This run uses the ASAP7 PDK with modified .lib files. The gates' delay, capacitance and power values were changed, so the results differ from those of the original ASAP7. The other PDK files (.lef, .gds, wire RC) are unchanged.

<file path="config.mk">
export PLATFORM = asap7
export DESIGN_NAME = rvvi_retire_serializer_flat
export DESIGN_NICKNAME = d
export VERILOG_FILES = /design/src/rtl/rvvi_retire_serializer_pkg.sv /design/src/rtl/rvvi_retire_serializer_if.sv /design/src/rtl/rvvi_retire_fifo.sv /design/src/rtl/rvvi_retire_serializer.sv /design/src/flat_wrapper.sv
export SDC_FILE = /design/constraint.sdc
export NUM_CORES = 2
export LEC_CHECK = 0
export ABC_AREA = 1
export BC_NLDM_LIB_FILES = /design/modified/asap7sc7p5t_AO_RVT_FF_nldm_211120.lib /design/modified/asap7sc7p5t_INVBUF_RVT_FF_nldm_220122.lib /design/modified/asap7sc7p5t_OA_RVT_FF_nldm_211120.lib /design/modified/asap7sc7p5t_SIMPLE_RVT_FF_nldm_211120.lib /design/modified/asap7sc7p5t_SEQ_RVT_FF_nldm_220123.lib
export BUFFER_PORTS_ARGS = -buffer_cell BUFx2_ASAP7_75t_R
export CAP_MARGIN = 10
export CORE_AREA = 1 1 52 52.2
export CORNER = BC
export DETAILED_ROUTE_END_ITERATION = 7
export DIE_AREA = 0 0 53 53.2
export HOLD_SLACK_MARGIN = 8.0
export PLACE_DENSITY = 0.83
export SLEW_MARGIN = 30
export SYNTH_ARGS = -nofsm -noshare
export SYNTH_HDL_FRONTEND = slang
export SYNTH_SLANG_ARGS = --single-unit
</file>
<file path="constraint.sdc">
# times in ps, capacitances in fF
create_clock -name clk -period 480 [get_ports clk]
set_input_delay 48 -clock clk [delete_from_list [all_inputs] [get_ports clk]]
set_output_delay 48 -clock clk [all_outputs]
set_load 0.5 [all_outputs]
</file>
<file path="src/rtl/rvvi_retire_serializer_pkg.sv">
// Shared constants, order-check states and GPR writeback decode for the RVVI retire serializer.
package rvvi_trace_pkg;

  localparam int RVVI_TRACE_VERSION_MAJOR = 1;
  localparam int RVVI_TRACE_VERSION_MINOR = 4;
  localparam int DROP_CNT_W = 16;

  typedef enum logic {
    UNSEEDED = 1'b0,
    SEEDED   = 1'b1
  } order_state_e;

  // Returns {we, rd}; x0 never counts as a write and the lowest other set bit wins.
  function automatic logic [5:0] gpr_decode(input logic [31:0] x_wb);
    logic [5:0] r;
    r = '0;
    for (int i = 31; i >= 1; i--) begin
      if (x_wb[i]) r = {1'b1, 5'(i)};
    end
    return r;
  endfunction

endpackage

</file>
<file path="src/rtl/rvvi_retire_serializer_if.sv">
// Retire-group input and single-record output stream of the RVVI retire serializer.
interface rvvi_retire_serializer_if #(
  parameter int XLEN   = 32,
  parameter int ILEN   = 32,
  parameter int RETIRE = 2
);
  logic [RETIRE-1:0]      in_valid;
  logic [RETIRE*64-1:0]   in_order;
  logic [RETIRE*ILEN-1:0] in_insn;
  logic [RETIRE*XLEN-1:0] in_pc_rdata;
  logic [RETIRE*XLEN-1:0] in_pc_wdata;
  logic [RETIRE-1:0]      in_trap;
  logic [RETIRE-1:0]      in_halt;
  logic [RETIRE*2-1:0]    in_mode;
  logic [RETIRE*32-1:0]   in_x_wb;
  logic [RETIRE*XLEN-1:0] in_x_wdata;
  logic                   in_ready;

  logic                   out_valid;
  logic                   out_ready;
  logic [63:0]            out_order;
  logic [ILEN-1:0]        out_insn;
  logic [XLEN-1:0]        out_pc_rdata;
  logic [XLEN-1:0]        out_pc_wdata;
  logic                   out_trap;
  logic                   out_halt;
  logic [1:0]             out_mode;
  logic [4:0]             out_rd;
  logic                   out_rd_we;
  logic [XLEN-1:0]        out_rd_wdata;

  modport master (
    output in_valid, in_order, in_insn, in_pc_rdata, in_pc_wdata, in_trap, in_halt,
           in_mode, in_x_wb, in_x_wdata, out_ready,
    input  in_ready, out_valid, out_order, out_insn, out_pc_rdata, out_pc_wdata,
           out_trap, out_halt, out_mode, out_rd, out_rd_we, out_rd_wdata
  );

  modport slave (
    input  in_valid, in_order, in_insn, in_pc_rdata, in_pc_wdata, in_trap, in_halt,
           in_mode, in_x_wb, in_x_wdata, out_ready,
    output in_ready, out_valid, out_order, out_insn, out_pc_rdata, out_pc_wdata,
           out_trap, out_halt, out_mode, out_rd, out_rd_we, out_rd_wdata
  );
endinterface

</file>
<file path="src/rtl/rvvi_retire_fifo.sv">
// Multi-write, single-read FIFO: valid write slots are packed lowest-index first into consecutive entries.
module rvvi_retire_fifo #(
  parameter int WIDTH = 8,
  parameter int DEPTH = 8,
  parameter int NWR   = 2
) (
  input  logic                   clk,
  input  logic                   rst_n,
  input  logic                   wr_en,
  input  logic [NWR-1:0]         wr_valid,
  input  logic [NWR*WIDTH-1:0]   wr_data,
  input  logic                   rd_en,
  output logic [WIDTH-1:0]       rd_data,
  output logic [$clog2(DEPTH):0] count
);
  localparam int AW = $clog2(DEPTH);
  localparam int CW = AW + 1;

  logic [WIDTH-1:0] mem [DEPTH];
  logic [AW-1:0]    wr_ptr;
  logic [AW-1:0]    rd_ptr;
  logic [AW-1:0]    wr_addr [NWR];
  logic [CW-1:0]    push_cnt;
  logic             pop;

  // Each valid slot lands at the write pointer plus the number of valid slots below it.
  always_comb begin
    push_cnt = '0;
    for (int i = 0; i < NWR; i++) begin
      wr_addr[i] = wr_ptr + push_cnt[AW-1:0];
      push_cnt   = push_cnt + CW'(wr_valid[i]);
    end
    if (!wr_en) push_cnt = '0;
  end

  assign pop     = rd_en && (count != '0);
  assign rd_data = mem[rd_ptr];

  always_ff @(posedge clk) begin
    for (int i = 0; i < NWR; i++) begin
      if (wr_en && wr_valid[i]) mem[wr_addr[i]] <= wr_data[i*WIDTH +: WIDTH];
    end
  end

  always_ff @(posedge clk or negedge rst_n) begin
    if (!rst_n) begin
      wr_ptr <= '0;
      rd_ptr <= '0;
      count  <= '0;
    end else begin
      wr_ptr <= wr_ptr + push_cnt[AW-1:0];
      rd_ptr <= rd_ptr + AW'(pop);
      count  <= count + push_cnt - CW'(pop);
    end
  end

endmodule

</file>
<file path="src/rtl/rvvi_retire_serializer.sv">
// Serializes up to RETIRE retired-instruction records per cycle into one record per cycle, with order and overflow checks.
// Optional statistics ports are enabled by defining RVVI_RETIRE_SERIALIZER_STATS_EN.
module rvvi_retire_serializer
  import rvvi_trace_pkg::*;
#(
  parameter int XLEN   = 32,
  parameter int ILEN   = 32,
  parameter int RETIRE = 2,
  parameter int DEPTH  = 8
) (
  input  logic                   clk,
  input  logic                   rst_n,
  rvvi_retire_serializer_if.slave bus,
  output logic                   err_order,
  output logic [63:0]            err_order_exp,
  output logic [63:0]            err_order_got,
  output logic                   err_overflow,
  output logic [DROP_CNT_W-1:0]  drop_count
`ifdef RVVI_RETIRE_SERIALIZER_STATS_EN
  ,
  output logic [63:0]            stat_retired,
  output logic [31:0]            stat_traps,
  output logic [$clog2(DEPTH):0] stat_max_occ
`endif
);
  localparam int CW = $clog2(DEPTH) + 1;

  typedef struct packed {
    logic [63:0]     order;
    logic [ILEN-1:0] insn;
    logic [XLEN-1:0] pc_rdata;
    logic [XLEN-1:0] pc_wdata;
    logic            trap;
    logic            halt;
    logic [1:0]      mode;
    logic [4:0]      rd;
    logic            rd_we;
    logic [XLEN-1:0] rd_wdata;
  } rec_t;

  localparam int REC_W = $bits(rec_t);

  logic [RETIRE*REC_W-1:0] wr_data;
  logic [REC_W-1:0]        rd_data;
  logic [CW-1:0]           count;
  logic                    in_ready;
  logic                    out_valid;
  logic                    pop;
  logic                    overflow_hit;
  logic [2:0]              drop_n;
  logic [DROP_CNT_W:0]     drop_sum;
  rec_t                    head;
  rec_t                    slot_rec;
  logic [5:0]              slot_dec;
  order_state_e            state;
  order_state_e            state_next;
  logic [63:0]             expected;
  logic [63:0]             expected_next;
  logic                    err_hit;

  // Records carry the decoded GPR write so the head needs no further decode.
  always_comb begin
    wr_data  = '0;
    slot_rec = '0;
    slot_dec = '0;
    for (int i = 0; i < RETIRE; i++) begin
      slot_dec          = gpr_decode(bus.in_x_wb[i*32 +: 32]);
      slot_rec.order    = bus.in_order[i*64 +: 64];
      slot_rec.insn     = bus.in_insn[i*ILEN +: ILEN];
      slot_rec.pc_rdata = bus.in_pc_rdata[i*XLEN +: XLEN];
      slot_rec.pc_wdata = bus.in_pc_wdata[i*XLEN +: XLEN];
      slot_rec.trap     = bus.in_trap[i];
      slot_rec.halt     = bus.in_halt[i];
      slot_rec.mode     = bus.in_mode[i*2 +: 2];
      slot_rec.rd       = slot_dec[4:0];
      slot_rec.rd_we    = slot_dec[5];
      slot_rec.rd_wdata = bus.in_x_wdata[i*XLEN +: XLEN];
      wr_data[i*REC_W +: REC_W] = slot_rec;
    end
  end

  rvvi_retire_fifo #(
    .WIDTH (REC_W),
    .DEPTH (DEPTH),
    .NWR   (RETIRE)
  ) u_fifo (
    .clk      (clk),
    .rst_n    (rst_n),
    .wr_en    (in_ready),
    .wr_valid (bus.in_valid),
    .wr_data  (wr_data),
    .rd_en    (bus.out_ready),
    .rd_data  (rd_data),
    .count    (count)
  );

  // Space is judged on the registered count so a same-cycle pop never admits a group.
  assign in_ready     = (CW'(DEPTH) - count) >= CW'(RETIRE);
  assign out_valid    = count != '0;
  assign pop          = out_valid && bus.out_ready;
  assign head         = out_valid ? rec_t'(rd_data) : '0;
  assign overflow_hit = !in_ready && (|bus.in_valid);

  always_comb begin
    drop_n = '0;
    for (int i = 0; i < RETIRE; i++) drop_n = drop_n + 3'(bus.in_valid[i]);
  end

  assign drop_sum = {1'b0, drop_count} + (DROP_CNT_W+1)'(drop_n);

  assign bus.in_ready     = in_ready;
  assign bus.out_valid    = out_valid;
  assign bus.out_order    = head.order;
  assign bus.out_insn     = head.insn;
  assign bus.out_pc_rdata = head.pc_rdata;
  assign bus.out_pc_wdata = head.pc_wdata;
  assign bus.out_trap     = head.trap;
  assign bus.out_halt     = head.halt;
  assign bus.out_mode     = head.mode;
  assign bus.out_rd       = head.rd;
  assign bus.out_rd_we    = head.rd_we;
  assign bus.out_rd_wdata = head.rd_wdata;

  // After any pop the next expected order is this one plus one, so a gap resynchronises checking.
  always_comb begin
    state_next    = state;
    expected_next = expected;
    err_hit       = 1'b0;
    if (pop) begin
      expected_next = head.order + 64'd1;
      case (state)
        UNSEEDED: state_next = SEEDED;
        SEEDED:   err_hit    = head.order != expected;
      endcase
    end
  end

  always_ff @(posedge clk or negedge rst_n) begin
    if (!rst_n) begin
      state         <= UNSEEDED;
      expected      <= '0;
      err_order     <= 1'b0;
      err_order_exp <= '0;
      err_order_got <= '0;
      err_overflow  <= 1'b0;
      drop_count    <= '0;
    end else begin
      state    <= state_next;
      expected <= expected_next;
      if (err_hit) begin
        err_order <= 1'b1;
        if (!err_order) begin
          err_order_exp <= expected;
          err_order_got <= head.order;
        end
      end
      if (overflow_hit) begin
        err_overflow <= 1'b1;
        drop_count   <= drop_sum[DROP_CNT_W] ? {DROP_CNT_W{1'b1}} : drop_sum[DROP_CNT_W-1:0];
      end
    end
  end

`ifdef RVVI_RETIRE_SERIALIZER_STATS_EN
  always_ff @(posedge clk or negedge rst_n) begin
    if (!rst_n) begin
      stat_retired <= '0;
      stat_traps   <= '0;
      stat_max_occ <= '0;
    end else begin
      if (pop) stat_retired <= stat_retired + 64'd1;
      if (pop && head.trap) stat_traps <= stat_traps + 32'd1;
      if (count > stat_max_occ) stat_max_occ <= count;
    end
  end
`endif

endmodule

</file>
<file path="src/flat_wrapper.sv">
// flat-port wrapper written by rule: the top's interface ports become plain ports
module rvvi_retire_serializer_flat import rvvi_trace_pkg::*;
#(
  parameter int XLEN   = 32,
  parameter int ILEN   = 32,
  parameter int RETIRE = 2,
  parameter int DEPTH  = 8
)
  (clk, rst_n, err_order, err_order_exp, err_order_got, err_overflow, drop_count, bus_in_valid, bus_in_order, bus_in_insn, bus_in_pc_rdata, bus_in_pc_wdata, bus_in_trap, bus_in_halt, bus_in_mode, bus_in_x_wb, bus_in_x_wdata, bus_out_ready, bus_in_ready, bus_out_valid, bus_out_order, bus_out_insn, bus_out_pc_rdata, bus_out_pc_wdata, bus_out_trap, bus_out_halt, bus_out_mode, bus_out_rd, bus_out_rd_we, bus_out_rd_wdata);
  rvvi_retire_serializer_if #(.XLEN(XLEN), .ILEN(ILEN), .RETIRE(RETIRE)) bus_i ();
  input  logic clk;
  input  logic rst_n;
  output logic err_order;
  output logic [63:0] err_order_exp;
  output logic [63:0] err_order_got;
  output logic err_overflow;
  output logic [DROP_CNT_W-1:0] drop_count;
  input wire logic [$bits(bus_i.in_valid)-1:0] bus_in_valid;
  input wire logic [$bits(bus_i.in_order)-1:0] bus_in_order;
  input wire logic [$bits(bus_i.in_insn)-1:0] bus_in_insn;
  input wire logic [$bits(bus_i.in_pc_rdata)-1:0] bus_in_pc_rdata;
  input wire logic [$bits(bus_i.in_pc_wdata)-1:0] bus_in_pc_wdata;
  input wire logic [$bits(bus_i.in_trap)-1:0] bus_in_trap;
  input wire logic [$bits(bus_i.in_halt)-1:0] bus_in_halt;
  input wire logic [$bits(bus_i.in_mode)-1:0] bus_in_mode;
  input wire logic [$bits(bus_i.in_x_wb)-1:0] bus_in_x_wb;
  input wire logic [$bits(bus_i.in_x_wdata)-1:0] bus_in_x_wdata;
  input wire logic [$bits(bus_i.out_ready)-1:0] bus_out_ready;
  output wire logic [$bits(bus_i.in_ready)-1:0] bus_in_ready;
  output wire logic [$bits(bus_i.out_valid)-1:0] bus_out_valid;
  output wire logic [$bits(bus_i.out_order)-1:0] bus_out_order;
  output wire logic [$bits(bus_i.out_insn)-1:0] bus_out_insn;
  output wire logic [$bits(bus_i.out_pc_rdata)-1:0] bus_out_pc_rdata;
  output wire logic [$bits(bus_i.out_pc_wdata)-1:0] bus_out_pc_wdata;
  output wire logic [$bits(bus_i.out_trap)-1:0] bus_out_trap;
  output wire logic [$bits(bus_i.out_halt)-1:0] bus_out_halt;
  output wire logic [$bits(bus_i.out_mode)-1:0] bus_out_mode;
  output wire logic [$bits(bus_i.out_rd)-1:0] bus_out_rd;
  output wire logic [$bits(bus_i.out_rd_we)-1:0] bus_out_rd_we;
  output wire logic [$bits(bus_i.out_rd_wdata)-1:0] bus_out_rd_wdata;
  assign bus_i.in_valid = bus_in_valid;
  assign bus_i.in_order = bus_in_order;
  assign bus_i.in_insn = bus_in_insn;
  assign bus_i.in_pc_rdata = bus_in_pc_rdata;
  assign bus_i.in_pc_wdata = bus_in_pc_wdata;
  assign bus_i.in_trap = bus_in_trap;
  assign bus_i.in_halt = bus_in_halt;
  assign bus_i.in_mode = bus_in_mode;
  assign bus_i.in_x_wb = bus_in_x_wb;
  assign bus_i.in_x_wdata = bus_in_x_wdata;
  assign bus_i.out_ready = bus_out_ready;
  assign bus_in_ready = bus_i.in_ready;
  assign bus_out_valid = bus_i.out_valid;
  assign bus_out_order = bus_i.out_order;
  assign bus_out_insn = bus_i.out_insn;
  assign bus_out_pc_rdata = bus_i.out_pc_rdata;
  assign bus_out_pc_wdata = bus_i.out_pc_wdata;
  assign bus_out_trap = bus_i.out_trap;
  assign bus_out_halt = bus_i.out_halt;
  assign bus_out_mode = bus_i.out_mode;
  assign bus_out_rd = bus_i.out_rd;
  assign bus_out_rd_we = bus_i.out_rd_we;
  assign bus_out_rd_wdata = bus_i.out_rd_wdata;
  rvvi_retire_serializer #(.XLEN(XLEN), .ILEN(ILEN), .RETIRE(RETIRE), .DEPTH(DEPTH)) u_core (.clk(clk), .rst_n(rst_n), .bus(bus_i), .err_order(err_order), .err_order_exp(err_order_exp), .err_order_got(err_order_got), .err_overflow(err_overflow), .drop_count(drop_count));
endmodule
</file>
<file path="asap7_excerpts/config.mk">
# From asap7/config.mk (excerpt)
# A value set with ?= is a default, which the design's own settings replace.
export DONT_USE_CELLS          = *x1p*_ASAP7* *xp*_ASAP7*
export DONT_USE_CELLS          += SDF* ICG*
export IO_PLACER_H             ?= M4
export IO_PLACER_V             ?= M5
export MIN_ROUTING_LAYER       ?= M2
export MIN_CLK_ROUTING_LAYER   ?= M4
export MAX_ROUTING_LAYER       ?= M7
</file>
<file path="asap7_excerpts/tech.lef">
# From asap7/lef/asap7_tech_1x_201209.lef (excerpt)
LAYER M2
  TYPE ROUTING ;
  DIRECTION HORIZONTAL ;
  WIDTH 0.018 ;
  PITCH 0.045 0.036 ;
END M2
LAYER M3
  TYPE ROUTING ;
  DIRECTION VERTICAL ;
  PITCH 0.036 ;
  WIDTH 0.018 ;
END M3
LAYER M4
  TYPE ROUTING ;
  DIRECTION HORIZONTAL ;
  PITCH 0.048 ;
  WIDTH 0.024 ;
END M4
LAYER M5
  TYPE ROUTING ;
  DIRECTION VERTICAL ;
  PITCH 0.048 ;
  WIDTH 0.024 ;
END M5
LAYER M6
  TYPE ROUTING ;
  DIRECTION HORIZONTAL ;
  PITCH 0.064 ;
  WIDTH 0.032 ;
END M6
LAYER M7
  TYPE ROUTING ;
  DIRECTION VERTICAL ;
  PITCH 0.064 ;
  WIDTH 0.032 ;
  TYPE ROUTING ;
  DIRECTION VERTICAL ;
END M7
# From asap7/lef/asap7sc7p5t_28_R_1x_220121a.lef (excerpt)
SITE asap7sc7p5t
  CLASS CORE ;
  SIZE 0.054 BY 0.270 ;
END asap7sc7p5t
</file>
<file path="asap7_excerpts/setRC.tcl">
# From asap7/setRC.tcl (excerpt)
# kohm/um and fF/um, for estimates until the routed wires are extracted.
set_layer_rc -layer M2 -resistance 4.62311E-02 -capacitance 1.84542E-01
set_layer_rc -layer M3 -resistance 3.63251E-02 -capacitance 1.53955E-01
set_layer_rc -layer M4 -resistance 2.03083E-02 -capacitance 1.89434E-01
set_layer_rc -layer M5 -resistance 1.93005E-02 -capacitance 1.71593E-01
set_layer_rc -layer M6 -resistance 1.18619E-02 -capacitance 1.76146E-01
set_layer_rc -layer M7 -resistance 1.25311E-02 -capacitance 1.47030E-01
set_wire_rc -signal -resistance 3.23151E-02 -capacitance 1.73323E-01
set_wire_rc -clock -resistance 5.13971E-02 -capacitance 1.44549E-01
</file>
<file path="asap7_excerpts/modified/cells.lib">
/* Modified .lib (not the original ASAP7 values) */
/* An excerpt, not the whole library; the values are the modified ones that the flow read. It holds,
   for a selection of cell families, the type with the most total area after synthesis. Some cells
   of the worst setup path after layout are included. Delay tables are given for some arcs of that
   path, cut to the rows and columns near its slews and loads. The other tables are samples, cut to
   their first index points. All files have the units and conditions of the first. Everything else
   is left out. */
/* /design/modified/asap7sc7p5t_AO_RVT_FF_nldm_211120.lib (modified) */
library (asap7sc7p5t_AO_RVT_FF_nldm_211120) {
  delay_model : table_lookup;
  capacitive_load_unit (1,ff);
  leakage_power_unit : "1pW";
  time_unit : "1ps";
  voltage_unit : "1V";
  nom_voltage : 0.77;
  lu_table_template (delay_template_7x7_x1) {
    variable_1 : input_net_transition;
    variable_2 : total_output_net_capacitance;
  }
  power_lut_template (power_template_7x7_x1) {
    variable_1 : input_transition_time;
    variable_2 : total_output_net_capacitance;
  }
  cell (AO21x1_ASAP7_75t_R) {
    area : 0.08748;
    leakage_power () {
      value : 88.5763;
    }
    pin (Y) {
      direction : output;
      function : "(A1 * A2) + (B)";
      internal_power () {
        related_pin : "B";
        when : "(!A1 * !A2)";
        rise_power (power_template_7x7_x1) {
          index_1 ("5, 10, 20");
          index_2 ("0.72, 1.44");
          values ( \
            "0.195564, 0.204764", \
            "0.186174, 0.193744", \
            "0.180676, 0.187538" \
          );
        }
      }
    }
    pin (A1) {
      direction : input;
      capacitance : 0.551807;
      rise_capacitance : 0.551807;
      fall_capacitance : 0.544321;
    }
    pin (A2) {
      direction : input;
      capacitance : 0.564414;
      rise_capacitance : 0.564414;
      fall_capacitance : 0.564261;
    }
    pin (B) {
      direction : input;
      capacitance : 0.564672;
      rise_capacitance : 0.557868;
      fall_capacitance : 0.564672;
    }
  }
  cell (AOI21x1_ASAP7_75t_R) {
    area : 0.11664;
    pin (Y) {
      direction : output;
      function : "(!A1 * !B) + (!A2 * !B)";
      timing () {
        related_pin : "A1";
        timing_sense : negative_unate;
        timing_type : combinational;
        cell_fall (delay_template_7x7_x1) {
          index_1 ("10, 20");
          index_2 ("2.88, 5.76, 11.52");
          values ( \
            "14.8542, 21.9429, 35.9214", \
            "18.4717, 25.6416, 39.6258" \
          );
        }
      }
    }
    pin (A1) {
      direction : input;
      capacitance : 1.10341;
      rise_capacitance : 1.08872;
      fall_capacitance : 1.10341;
    }
    pin (A2) {
      direction : input;
      capacitance : 0.969895;
      rise_capacitance : 0.969068;
      fall_capacitance : 0.969895;
    }
    pin (B) {
      direction : input;
      capacitance : 1.10504;
      rise_capacitance : 1.10504;
      fall_capacitance : 1.10283;
    }
  }
}
/* /design/modified/asap7sc7p5t_INVBUF_RVT_FF_nldm_220122.lib (modified) */
library (asap7sc7p5t_INVBUF_RVT_FF_nldm_211120) {
  lu_table_template (delay_template_7x7_x1) {
    variable_1 : input_net_transition;
    variable_2 : total_output_net_capacitance;
  }
  cell (BUFx2_ASAP7_75t_R) {
    area : 0.0729;
    leakage_power () {
      value : 85.239;
    }
    pin (Y) {
      direction : output;
      function : "A";
    }
    pin (A) {
      direction : input;
      capacitance : 0.461634;
      rise_capacitance : 0.461634;
      fall_capacitance : 0.461365;
    }
  }
  cell (BUFx6f_ASAP7_75t_R) {
    area : 0.1458;
    pin (Y) {
      direction : output;
      function : "A";
      timing () {
        related_pin : "A";
        timing_sense : positive_unate;
        timing_type : combinational;
        cell_fall (delay_template_7x7_x1) {
          index_1 ("20, 40, 80");
          index_2 ("11.52, 23.04");
          values ( \
            "26.8256, 33.0813", \
            "32.7995, 39.1902", \
            "41.2585, 47.8727" \
          );
        }
      }
    }
    pin (A) {
      direction : input;
      capacitance : 1.06653;
      rise_capacitance : 1.06653;
      fall_capacitance : 1.0637;
    }
  }
  cell (INVx1_ASAP7_75t_R) {
    area : 0.04374;
    leakage_power () {
      value : 46.6412;
    }
    pin (Y) {
      direction : output;
      function : "!A";
    }
    pin (A) {
      direction : input;
      capacitance : 0.676879;
      rise_capacitance : 0.676841;
      fall_capacitance : 0.676879;
    }
  }
  cell (INVx4_ASAP7_75t_R) {
    area : 0.08748;
    pin (Y) {
      direction : output;
      function : "!A";
      timing () {
        related_pin : "A";
        timing_sense : negative_unate;
        timing_type : combinational;
        cell_fall (delay_template_7x7_x1) {
          index_1 ("10, 20");
          index_2 ("11.52, 23.04, 46.08");
          values ( \
            "15.8066, 25.3147, 44.1276", \
            "19.9919, 29.7185, 48.4117" \
          );
        }
      }
    }
    pin (A) {
      direction : input;
      capacitance : 2.56737;
      rise_capacitance : 2.56737;
      fall_capacitance : 2.56371;
    }
  }
}
/* /design/modified/asap7sc7p5t_OA_RVT_FF_nldm_211120.lib (modified) */
library (asap7sc7p5t_OA_RVT_FF_nldm_211120) {
  lu_table_template (delay_template_7x7_x1) {
    variable_1 : input_net_transition;
    variable_2 : total_output_net_capacitance;
  }
  cell (OA21x2_ASAP7_75t_R) {
    area : 0.10206;
    leakage_power () {
      value : 125.497;
    }
    pin (Y) {
      direction : output;
      function : "(A1 * B) + (A2 * B)";
      timing () {
        related_pin : "A1";
        timing_sense : positive_unate;
        timing_type : combinational;
        cell_rise (delay_template_7x7_x1) {
          index_1 ("5, 10, 20");
          index_2 ("1.44, 2.88, 5.76");
          values ( \
            "18.9361, 22, 27.248", \
            "20.7055, 23.7701, 29.0141", \
            "24.0979, 27.1309, 32.3642" \
          );
        }
      }
    }
    pin (A1) {
      direction : input;
      capacitance : 0.414299;
      rise_capacitance : 0.40878;
      fall_capacitance : 0.414299;
    }
    pin (A2) {
      direction : input;
      capacitance : 0.434488;
      rise_capacitance : 0.434488;
      fall_capacitance : 0.434442;
    }
    pin (B) {
      direction : input;
      capacitance : 0.426335;
      rise_capacitance : 0.426335;
      fall_capacitance : 0.421599;
    }
  }
}
/* /design/modified/asap7sc7p5t_SIMPLE_RVT_FF_nldm_211120.lib (modified) */
library (asap7sc7p5t_SIMPLE_RVT_FF_nldm_250407) {
  lu_table_template (delay_template_7x7) {
    variable_1 : input_net_transition;
    variable_2 : total_output_net_capacitance;
  }
  power_lut_template (power_template_7x7) {
    variable_1 : input_transition_time;
    variable_2 : total_output_net_capacitance;
  }
  cell (AND3x1_ASAP7_75t_R) {
    area : 0.08748;
    cell_leakage_power : 93.4993;
    leakage_power () {
      value : 93.4993;
    }
    pin (Y) {
      direction : output;
      function : "(A * B * C)";
      internal_power () {
        related_pin : "C";
        rise_power (power_template_7x7) {
          index_1 ("5, 10, 20");
          index_2 ("0.72, 1.44");
          values ( \
            "0.601127, 0.617452", \
            "0.583402, 0.59955", \
            "0.566956, 0.577521" \
          );
        }
      }
    }
    pin (A) {
      direction : input;
      capacitance : 0.450792;
      rise_capacitance : 0.450171;
      fall_capacitance : 0.450792;
    }
    pin (B) {
      direction : input;
      capacitance : 0.422588;
      rise_capacitance : 0.422588;
      fall_capacitance : 0.41488;
    }
    pin (C) {
      direction : input;
      capacitance : 0.445338;
      rise_capacitance : 0.445338;
      fall_capacitance : 0.4371;
    }
  }
  cell (AND4x1_ASAP7_75t_R) {
    area : 0.10206;
    pin (Y) {
      direction : output;
      function : "(A * B * C * D)";
      timing () {
        related_pin : "D";
        timing_sense : positive_unate;
        timing_type : combinational;
        cell_rise (delay_template_7x7) {
          index_1 ("5, 10, 20");
          index_2 ("0.72, 1.44, 2.88");
          values ( \
            "16.1555, 18.3209, 21.9524", \
            "16.6032, 18.7665, 22.3935", \
            "17.3833, 19.5463, 23.1705" \
          );
        }
      }
    }
    pin (A) {
      direction : input;
      capacitance : 0.453737;
      rise_capacitance : 0.452908;
      fall_capacitance : 0.453737;
    }
    pin (B) {
      direction : input;
      capacitance : 0.423563;
      rise_capacitance : 0.423563;
      fall_capacitance : 0.416288;
    }
    pin (C) {
      direction : input;
      capacitance : 0.422357;
      rise_capacitance : 0.422357;
      fall_capacitance : 0.414436;
    }
    pin (D) {
      direction : input;
      capacitance : 0.434739;
      rise_capacitance : 0.434739;
      fall_capacitance : 0.426315;
    }
  }
  cell (FAx1_ASAP7_75t_R) {
    area : 0.20412;
    cell_leakage_power : 232.688;
    leakage_power () {
      value : 232.688;
    }
    pin (CON) {
      direction : output;
      function : "(!A * !B) + (!A * !CI) + (!B * !CI)";
      timing () {
        related_pin : "A";
        timing_sense : negative_unate;
        timing_type : combinational;
        cell_rise (delay_template_7x7) {
          index_1 ("5, 10");
          index_2 ("0.72, 1.44");
          values ( \
            "15.4507, 19.6086", \
            "16.9404, 21.1123" \
          );
        }
      }
    }
    pin (SN) {
      direction : output;
      function : "(A * B * !CI) + (A * !B * CI) + (!A * B * CI) + (!A * !B * !CI)";
    }
    pin (A) {
      direction : input;
      capacitance : 1.45073;
      rise_capacitance : 1.45073;
      fall_capacitance : 1.44939;
    }
    pin (B) {
      direction : input;
      capacitance : 1.59181;
      rise_capacitance : 1.58948;
      fall_capacitance : 1.59181;
    }
    pin (CI) {
      direction : input;
      capacitance : 1.17242;
      rise_capacitance : 1.17082;
      fall_capacitance : 1.17242;
    }
  }
  cell (NAND2x1_ASAP7_75t_R) {
    area : 0.08748;
    cell_leakage_power : 89.0878;
    leakage_power () {
      value : 89.0878;
    }
    pin (Y) {
      direction : output;
      function : "(!A) + (!B)";
      timing () {
        related_pin : "A";
        timing_sense : negative_unate;
        timing_type : combinational;
        cell_rise (delay_template_7x7) {
          index_1 ("5, 10, 20");
          index_2 ("0.72, 1.44, 2.88");
          values ( \
            "10.2365, 12.8795, 18.0171", \
            "12.4001, 15.0588, 20.2314", \
            "16.2285, 19.392, 24.7685" \
          );
        }
      }
    }
    pin (A) {
      direction : input;
      capacitance : 1.01424;
      rise_capacitance : 1.01424;
      fall_capacitance : 0.982591;
    }
    pin (B) {
      direction : input;
      capacitance : 1.01572;
      rise_capacitance : 1.0142;
      fall_capacitance : 1.01572;
    }
  }
  cell (NOR2x1_ASAP7_75t_R) {
    area : 0.08748;
    cell_leakage_power : 44.4967;
    leakage_power () {
      value : 44.4967;
    }
    pin (Y) {
      direction : output;
      function : "(!A * !B)";
      timing () {
        related_pin : "A";
        timing_sense : negative_unate;
        timing_type : combinational;
        cell_rise (delay_template_7x7) {
          index_1 ("5, 10, 20");
          index_2 ("0.72, 1.44, 2.88, 5.76, 11.52");
          values ( \
            "7.89409, 10.0919, 14.3906, 22.8884, 39.8209", \
            "9.31204, 11.58, 15.9002, 24.4253, 41.3836", \
            "11.1388, 13.8429, 18.6433, 27.2481, 44.2464" \
          );
        }
      }
    }
    pin (A) {
      direction : input;
      capacitance : 0.806186;
      rise_capacitance : 0.779035;
      fall_capacitance : 0.806186;
    }
    pin (B) {
      direction : input;
      capacitance : 0.817101;
      rise_capacitance : 0.817101;
      fall_capacitance : 0.81565;
    }
  }
  cell (OR2x2_ASAP7_75t_R) {
    area : 0.08748;
    cell_leakage_power : 142.043;
    leakage_power () {
      value : 142.043;
    }
    pin (Y) {
      direction : output;
      function : "(A) + (B)";
      timing () {
        related_pin : "A";
        timing_sense : positive_unate;
        timing_type : combinational;
        cell_rise (delay_template_7x7) {
          index_1 ("5, 10, 20");
          index_2 ("1.44, 2.88, 5.76");
          values ( \
            "13.2838, 15.4743, 19.3357", \
            "14.7353, 16.92, 20.7887", \
            "17.4709, 19.6556, 23.5139" \
          );
        }
      }
    }
    pin (A) {
      direction : input;
      capacitance : 0.430589;
      rise_capacitance : 0.421133;
      fall_capacitance : 0.430589;
    }
    pin (B) {
      direction : input;
      capacitance : 0.429032;
      rise_capacitance : 0.429032;
      fall_capacitance : 0.428603;
    }
  }
  cell (TIEHIx1_ASAP7_75t_R) {
    area : 0.04374;
    cell_leakage_power : 1.02917;
    leakage_power () {
      value : 1.02917;
    }
    pin (H) {
      direction : output;
      function : "1";
    }
  }
  cell (XOR2x2_ASAP7_75t_R) {
    area : 0.16038;
    cell_leakage_power : 222.385;
    leakage_power () {
      value : 222.385;
    }
    pin (Y) {
      direction : output;
      function : "(A * !B) + (!A * B)";
      timing () {
        related_pin : "A";
        timing_sense : non_unate;
        timing_type : combinational;
        cell_rise (delay_template_7x7) {
          index_1 ("40, 80, 160");
          index_2 ("1.44, 2.88, 5.76");
          values ( \
            "43.944, 47.6014, 53.8482", \
            "51.8169, 55.4842, 61.7319", \
            "63.5893, 67.2613, 73.5329" \
          );
        }
      }
    }
    pin (A) {
      direction : input;
      capacitance : 0.906202;
      rise_capacitance : 0.836034;
      fall_capacitance : 0.906202;
    }
    pin (B) {
      direction : input;
      capacitance : 0.984383;
      rise_capacitance : 0.984383;
      fall_capacitance : 0.978432;
    }
  }
}
/* /design/modified/asap7sc7p5t_SEQ_RVT_FF_nldm_220123.lib (modified) */
library (asap7sc7p5t_SEQ_RVT_FF_nldm_220123) {
  lu_table_template (delay_template_7x7) {
    variable_1 : input_net_transition;
    variable_2 : total_output_net_capacitance;
  }
  power_lut_template (passive_power_template_7x1) {
    variable_1 : input_transition_time;
  }
  cell (DFFASRHQNx1_ASAP7_75t_R) {
    area : 0.37908;
    pin (QN) {
      direction : output;
      function : "IQN";
      timing () {
        related_pin : "CLK";
        timing_sense : non_unate;
        timing_type : rising_edge;
        cell_rise (delay_template_7x7) {
          index_1 ("10, 20");
          index_2 ("1.44, 2.88, 5.76");
          values ( \
            "57.9614, 66.0101, 79.363", \
            "61.6987, 69.7467, 83.1037" \
          );
        }
      }
    }
    pin (CLK) {
      direction : input;
      capacitance : 0.347175;
      rise_capacitance : 0.347175;
      fall_capacitance : 0.347041;
    }
    pin (D) {
      direction : input;
      capacitance : 0.430166;
      rise_capacitance : 0.430166;
      fall_capacitance : 0.428153;
    }
    pin (RESETN) {
      direction : input;
      capacitance : 0.554007;
      rise_capacitance : 0.554007;
      fall_capacitance : 0.552209;
    }
    pin (SETN) {
      direction : input;
      capacitance : 0.803477;
      rise_capacitance : 0.801856;
      fall_capacitance : 0.803477;
    }
    ff (IQN,IQNN) {
      clear : "!SETN";
      clocked_on : "CLK";
      next_state : "!D";
      preset : "!RESETN";
    }
  }
  cell (DFFHQNx1_ASAP7_75t_R) {
    area : 0.2916;
    leakage_power () {
      value : 198.921;
    }
    pin (QN) {
      direction : output;
      function : "IQN";
    }
    pin (CLK) {
      direction : input;
      capacitance : 0.360187;
      rise_capacitance : 0.35704;
      fall_capacitance : 0.360187;
      internal_power () {
        when : "(!D * !QN)";
        fall_power (passive_power_template_7x1) {
          index_1 ("5, 10");
          values ( \
            "1.146, 1.13675" \
          );
        }
      }
    }
    pin (D) {
      direction : input;
      capacitance : 0.428731;
      rise_capacitance : 0.428731;
      fall_capacitance : 0.427287;
    }
    ff (IQN,IQNN) {
      clocked_on : "CLK";
      next_state : "!D";
    }
  }
}
</file>
Results with the modified .lib:
# Cells and area after synthesis, for the excerpt's cell types

Instances and area:

| library cell     | number | total area (um^2) |
|---|---|---|
| DFFHQNx1         | 1,616  | 471.226 |
| AO21x1           | 2,611  | 228.410 |
| AND3x1           | 1,430  | 125.096 |
| BUFx2            | 1,309  | 95.426 |
| DFFASRHQNx1      | 221    | 83.777 |
| INVx1            | 1,886  | 82.494 |
| AOI21x1          | 333    | 38.841 |
| OA21x2           | 203    | 20.718 |
| NOR2x1           | 196    | 17.146 |
| XOR2x2           | 72     | 11.547 |
| OR2x2            | 41     | 3.587 |
| NAND2x1          | 35     | 3.062 |
| AND4x1           | 17     | 1.735 |
| BUFx6f           | 6      | 0.875 |
| FAx1             | 4      | 0.816 |
| TIEHIx1          | 1      | 0.044 |
| other types (25) | 1,743  | 237.581 |
| all cells        | 11,724 | 1,422.381 |

# Cell delays on the worst setup path of the routed design

Extracted parasitics: loads include the wires, and delays are computed at the effective capacitance, not at the whole load.

Kind: flip-flop to flip-flop
Clock arrival at the launching flip-flop: 107.6 ps

Arcs:

| library cell | timing arc | edge in and out | wire delay to the input (ps) | input slew (ps) | fanout | output load (fF) | arc delay (ps) |
|---|---|---|---|---|---|---|---|
| DFFASRHQNx1  | CLK->QN    | rise->rise      | 0.0                          | 16.1            | 2      | 2.18             | 64.3 |
| BUFx6f       | A->Y       | rise->rise      | 0.2                          | 32.1            | 8      | 22.64            | 34.3 |
| BUFx12f      | A->Y       | rise->rise      | 2.5                          | 36.9            | 2      | 8.40             | 24.7 |
| BUFx12f      | A->Y       | rise->rise      | 0.6                          | 12.8            | 3      | 12.03            | 19.5 |
| INVx4        | A->Y       | rise->fall      | 2.8                          | 16.9            | 12     | 16.79            | 21.7 |
| AO21x1       | B->Y       | fall->fall      | 3.3                          | 37.9            | 1      | 0.63             | 25.3 |
| AO21x1       | B->Y       | fall->fall      | 0.0                          | 9.2             | 1      | 1.02             | 20.5 |
| AND3x1       | A->Y       | fall->fall      | 0.1                          | 10.8            | 1      | 0.97             | 9.5 |
| NOR2x1       | A->Y       | fall->rise      | 0.1                          | 6.1             | 2      | 6.01             | 21.9 |
| XOR2x2       | A->Y       | rise->rise      | 5.0                          | 49.3            | 1      | 1.49             | 45.8 |
| AND4x1       | D->Y       | rise->rise      | 0.4                          | 13.6            | 1      | 0.83             | 17.2 |
| AND5x1       | A->Y       | rise->rise      | 0.1                          | 8.2             | 1      | 1.69             | 21.0 |
| AND4x1       | D->Y       | rise->rise      | 0.4                          | 13.3            | 1      | 1.49             | 19.1 |
| AOI21x1      | A1->Y      | rise->fall      | 0.2                          | 11.3            | 6      | 7.56             | 26.4 |
| BUFx6f       | A->Y       | fall->fall      | 0.9                          | 47.7            | 9      | 14.00            | 33.8 |
| BUFx6f       | A->Y       | fall->fall      | 5.0                          | 27.8            | 18     | 15.36            | 29.3 |
| AND3x1       | A->Y       | fall->fall      | 4.2                          | 27.2            | 1      | 1.28             | 12.7 |
| NOR2x1       | A->Y       | fall->rise      | 0.1                          | 9.0             | 1      | 0.61             | 8.7 |

Arrival time: 589.4 ps
Data required time: 568.7 ps
Slack: -20.7 ps

Results with the modified .lib:
==> results.cfg <==
[layout]
final_util_pct = 65.8
n_fill_cell = 10300
multi_input_area_um2 = 686
stdcell_count = 15000
syn_to_final_growth_pct = 20.3
regArea_um2 = 555
diodes = 0
final_nets = 14800
drive_gt1_share_pct = 30.1

[timing]
tightest_slew_ps = 270
fin_ws_ps = -20.7
skew_ps = 13.6
period_needed_ps = 501
setup_violations = 158
hold_viol = 0
fmax_mhz = 2000
rsz0062_at_grt = true
relSlewSlack_pct = 15.6
setup_tns_ps = -1584
drv_slew = 0
timing.final.crit_share_pct = 104
whs_ps = 24.3

[power]
p_sw_share_pct = 28.6
intPower_uw = 34300
p_clk_share_pct = 10.0
combPwrFrac_pct = 52.0
vdd_drop_max_mv = 10.4
leakage_uw = 1.12
powerDensity_nw_per_um2 = 28100
seq_power_share_pct = 38.0
p_sw_uw = 13800

[routing]
final_antenna_net_count = 0
dr.pass1.iters = 7
first_iter_violations = 6798
dr_total_vias = 139000
drc_errors = 0
totalWireLength_um = 51700
viasPerCell = 9.29
route.detailed.wl_per_inst_um = 3.44

[placed_design]
hpwl_um = 26700
finalWeightedCongestion = 0.627
placement.io_buffers = 808
placed_cells = 12300

[synthesis]
syn-cell-area_um2 = 1420
ys_seq_area_share_pct = 39.0
synth-seq-cells = 1837
postSynth.asyncResetShare_pct = 12.0
synth_top_area_share_pct = 33.1
yosysUniqueCellTypes = 41
synth_ff_type = DFFHQNx1
synth_most_common_cell = AO21x1
syn-instance-count = 11700
syn_avg_cell_area_um2 = 0.121
ys_top_cells_by_count = 2611 x AO21x1, 1886 x INVx1, 1616 x DFFHQNx1
yosysTopAreaCell = DFFHQNx1
synth_area_leaders = DFFHQNx1 33%, AO21x1 16%, AO221x1 13%, AND3x1 8.8%, BUFx2 6.7%
yosysWarnings = 1

[critical_path]
arrival_ps = 589
critPathMaxFanout = 18
crit_top_cell = BUFx6f
end_kind = flop
critPathLaunchType = flop
crit_chain = BUFx6f -> BUFx12f -> BUFx12f -> INVx4 -> AO21x1 -> AO21x1 -> AND3x1 -> NOR2x1 -> XOR2x2 -> AND4x1 -> AND5x1 -> AND4x1 -> AOI21x1 -> BUFx6f -> BUFx6f -> AND3x1 -> NOR2x1
critical-path-slowest-cell = DFFASRHQNx1
worstPathRequired_ps = 569
slowest_delay_ps = 64
worstSetupPathType = flop to flop

[clocking]
clk_pin_slew_ps = 17
clk_path_buf_depth = 3
clock-root-buffer = BUFx16f
clock_sinks = 1837
cts_tree = built
clock_latency_ps = 113
htreeDepth = 3
numCtsBuffers = 100

[global_routing]
grt_max_degree = 178
track_usage_pct = 20.3
grt_pass1_vias = 123000
grt_pass1_wl_um = 72100
grt-ovfl-total = 0

[die]
ioPinCount = 811
die_w_um = 53
rows = 189
coreArea_um2 = 2600
initial_core_util_pct = 54.7
dieArea_um2 = 2820
die_y_um = 53.2

[flow_run]
drv_cap = 0

[run_status]
status = finished with violations
violations = negative setup slack

[hold_path]
hold_path_class = input pin to flop
==> cell type report <==
type,instances,share of cell area [%]
clock buffers,150,3.04
clock inverters,34,0.229
inverters,1889,4.88
multi-input cells,6644,40.1
flip-flops and latches,1837,32.4
well taps,569,0.970
tie cells,221,0.565
repair buffers,3648,17.7
repair inverters,6,0.0392
==> routing by layer <==
layer  track usage (%)  up-vias  wire length, µm
M6              0.0768       35               97
M4                7.44     3430            11300
M7               0.222        -               60
M5                7.52      154             3510
M1                   -    46200                -
M2                42.4    69000            12300
M3                41.8    20600            24400
==> sequential cells by signal, summed over array words and instances (netlist names) <==
name / flops
u_core.err_overflow: 1
u_core.drop_count: 16
u_core.expected: 64
u_core.err_order_got: 64
u_core.u_fifo.mem: 1616
u_core.u_fifo.count: 4
u_core.state: 1
u_core.err_order: 1
u_core.err_order_exp: 64
u_core.u_fifo.wr_ptr: 3
u_core.u_fifo.rd_ptr: 3
==> layout by cell type (no fill, tap or decap), types with 10 or more instances in the layout <==
cell,n
BUFx2,3154
OA21x2,203
XOR2x2,72
NOR2x1,185
NAND2x1,35
BUFx24,96
AOI21x1,333
AO32x1,206
OR2x2,41
AOI22x1,10
AND4x1,16
AO221x1,1239
BUFx6f,120
AND2x2,124
BUFx12,16
TIEHIx1,221
DFFHQNx1,1616
BUFx4,15
BUFx12f,58
INVx1,1871
BUFx3,234
BUFx4f,19
AO21x1,2603
AND3x1,1417
AND5x1,12
BUFx16f,51
BUFx8,29
INVx2,30
OAI22x1,20
NOR2x2,11
OAI21x1,47
DFFASRHQNx1,221
AO22x1,11
==> metrics by stage <==
stage / area [µm²] / worst slack, ps / power [µW]
after global routing: 1710 / -25.5 / 48600
final: 1710 / -20.7 / 48100
after floorplan: 1430 / 40.1 / 36200
after global placement: 1440 / 8.96 / 39900
after detailed placement: 1440 / 9.36 / 40200
after CTS: 1690 / -6.56 / 46500
==> critical path, delay by kind of cell (launching register included) <==
kind,cells,cell delay [ps]
buffers and inverters,6,163
AND/OR/NAND/NOR,7,110
AO/OA/AOI/OAI,3,72
flip-flops,1,64
XOR/XNOR,1,46
==> path summary, 6_finish.rpt <==
path                                                        endpoint  slack [ps]  cells after the start                              start
min in group asynchronous             u_core.expected[2]$_DFFE_PN0P_          38                      5                              rst_n
worst min-delay path             u_core.u_fifo.mem[6][103]$_DFFE_PP_          24                      6                bus_in_pc_rdata[61]
worst max register to register  u_core.err_order_got[56]$_DFFE_PN0P_         -21                     17  u_core.u_fifo.rd_ptr[1]$_DFF_PN0_
worst max-delay path            u_core.err_order_got[56]$_DFFE_PN0P_         -21                     17  u_core.u_fifo.rd_ptr[1]$_DFF_PN0_
worst min register to register              u_core.state$_DFFE_PN0P_          51                      1           u_core.state$_DFFE_PN0P_
max in group asynchronous           u_core.u_fifo.count[0]$_DFF_PN0_         379                      5                              rst_n
==> power by group through the flow <==
stage / clock network [µW] / logic [µW] / registers [µW]
floorplan: 0 / 17900 / 18300
global placement: 0 / 21400 / 18500
detailed placement: 0 / 21600 / 18500
CTS: 4740 / 23600 / 18200
global route: 4910 / 25400 / 18400
finish: 4820 / 25000 / 18300
==> logic make-up (layout without fill, tap and decap cells) <==
family          after synthesis  after routing  share of synthesized area [%]
compound gates             4690           4690                           35.5
buf+inv                    3242           5727                           12.9
simple gates               1868           1868                           11.5
flops                      1837           1837                           39.0
xor+xnor                     82             82                          0.926
fa+ha+maj                     4              4                         0.0574
other cells                   1            221                        0.00308
==> timing repair <==
action	4_1_cts	5_1_grt
setup endpoints to repair	161	274
resized for setup	200	147
setup buffers	32	23
hold buffers	2373	0
hold endpoints to repair	1696	0
pin swaps	18	42
gates cloned	34	46
No activity file was read; power rests on OpenSTA's default activity.
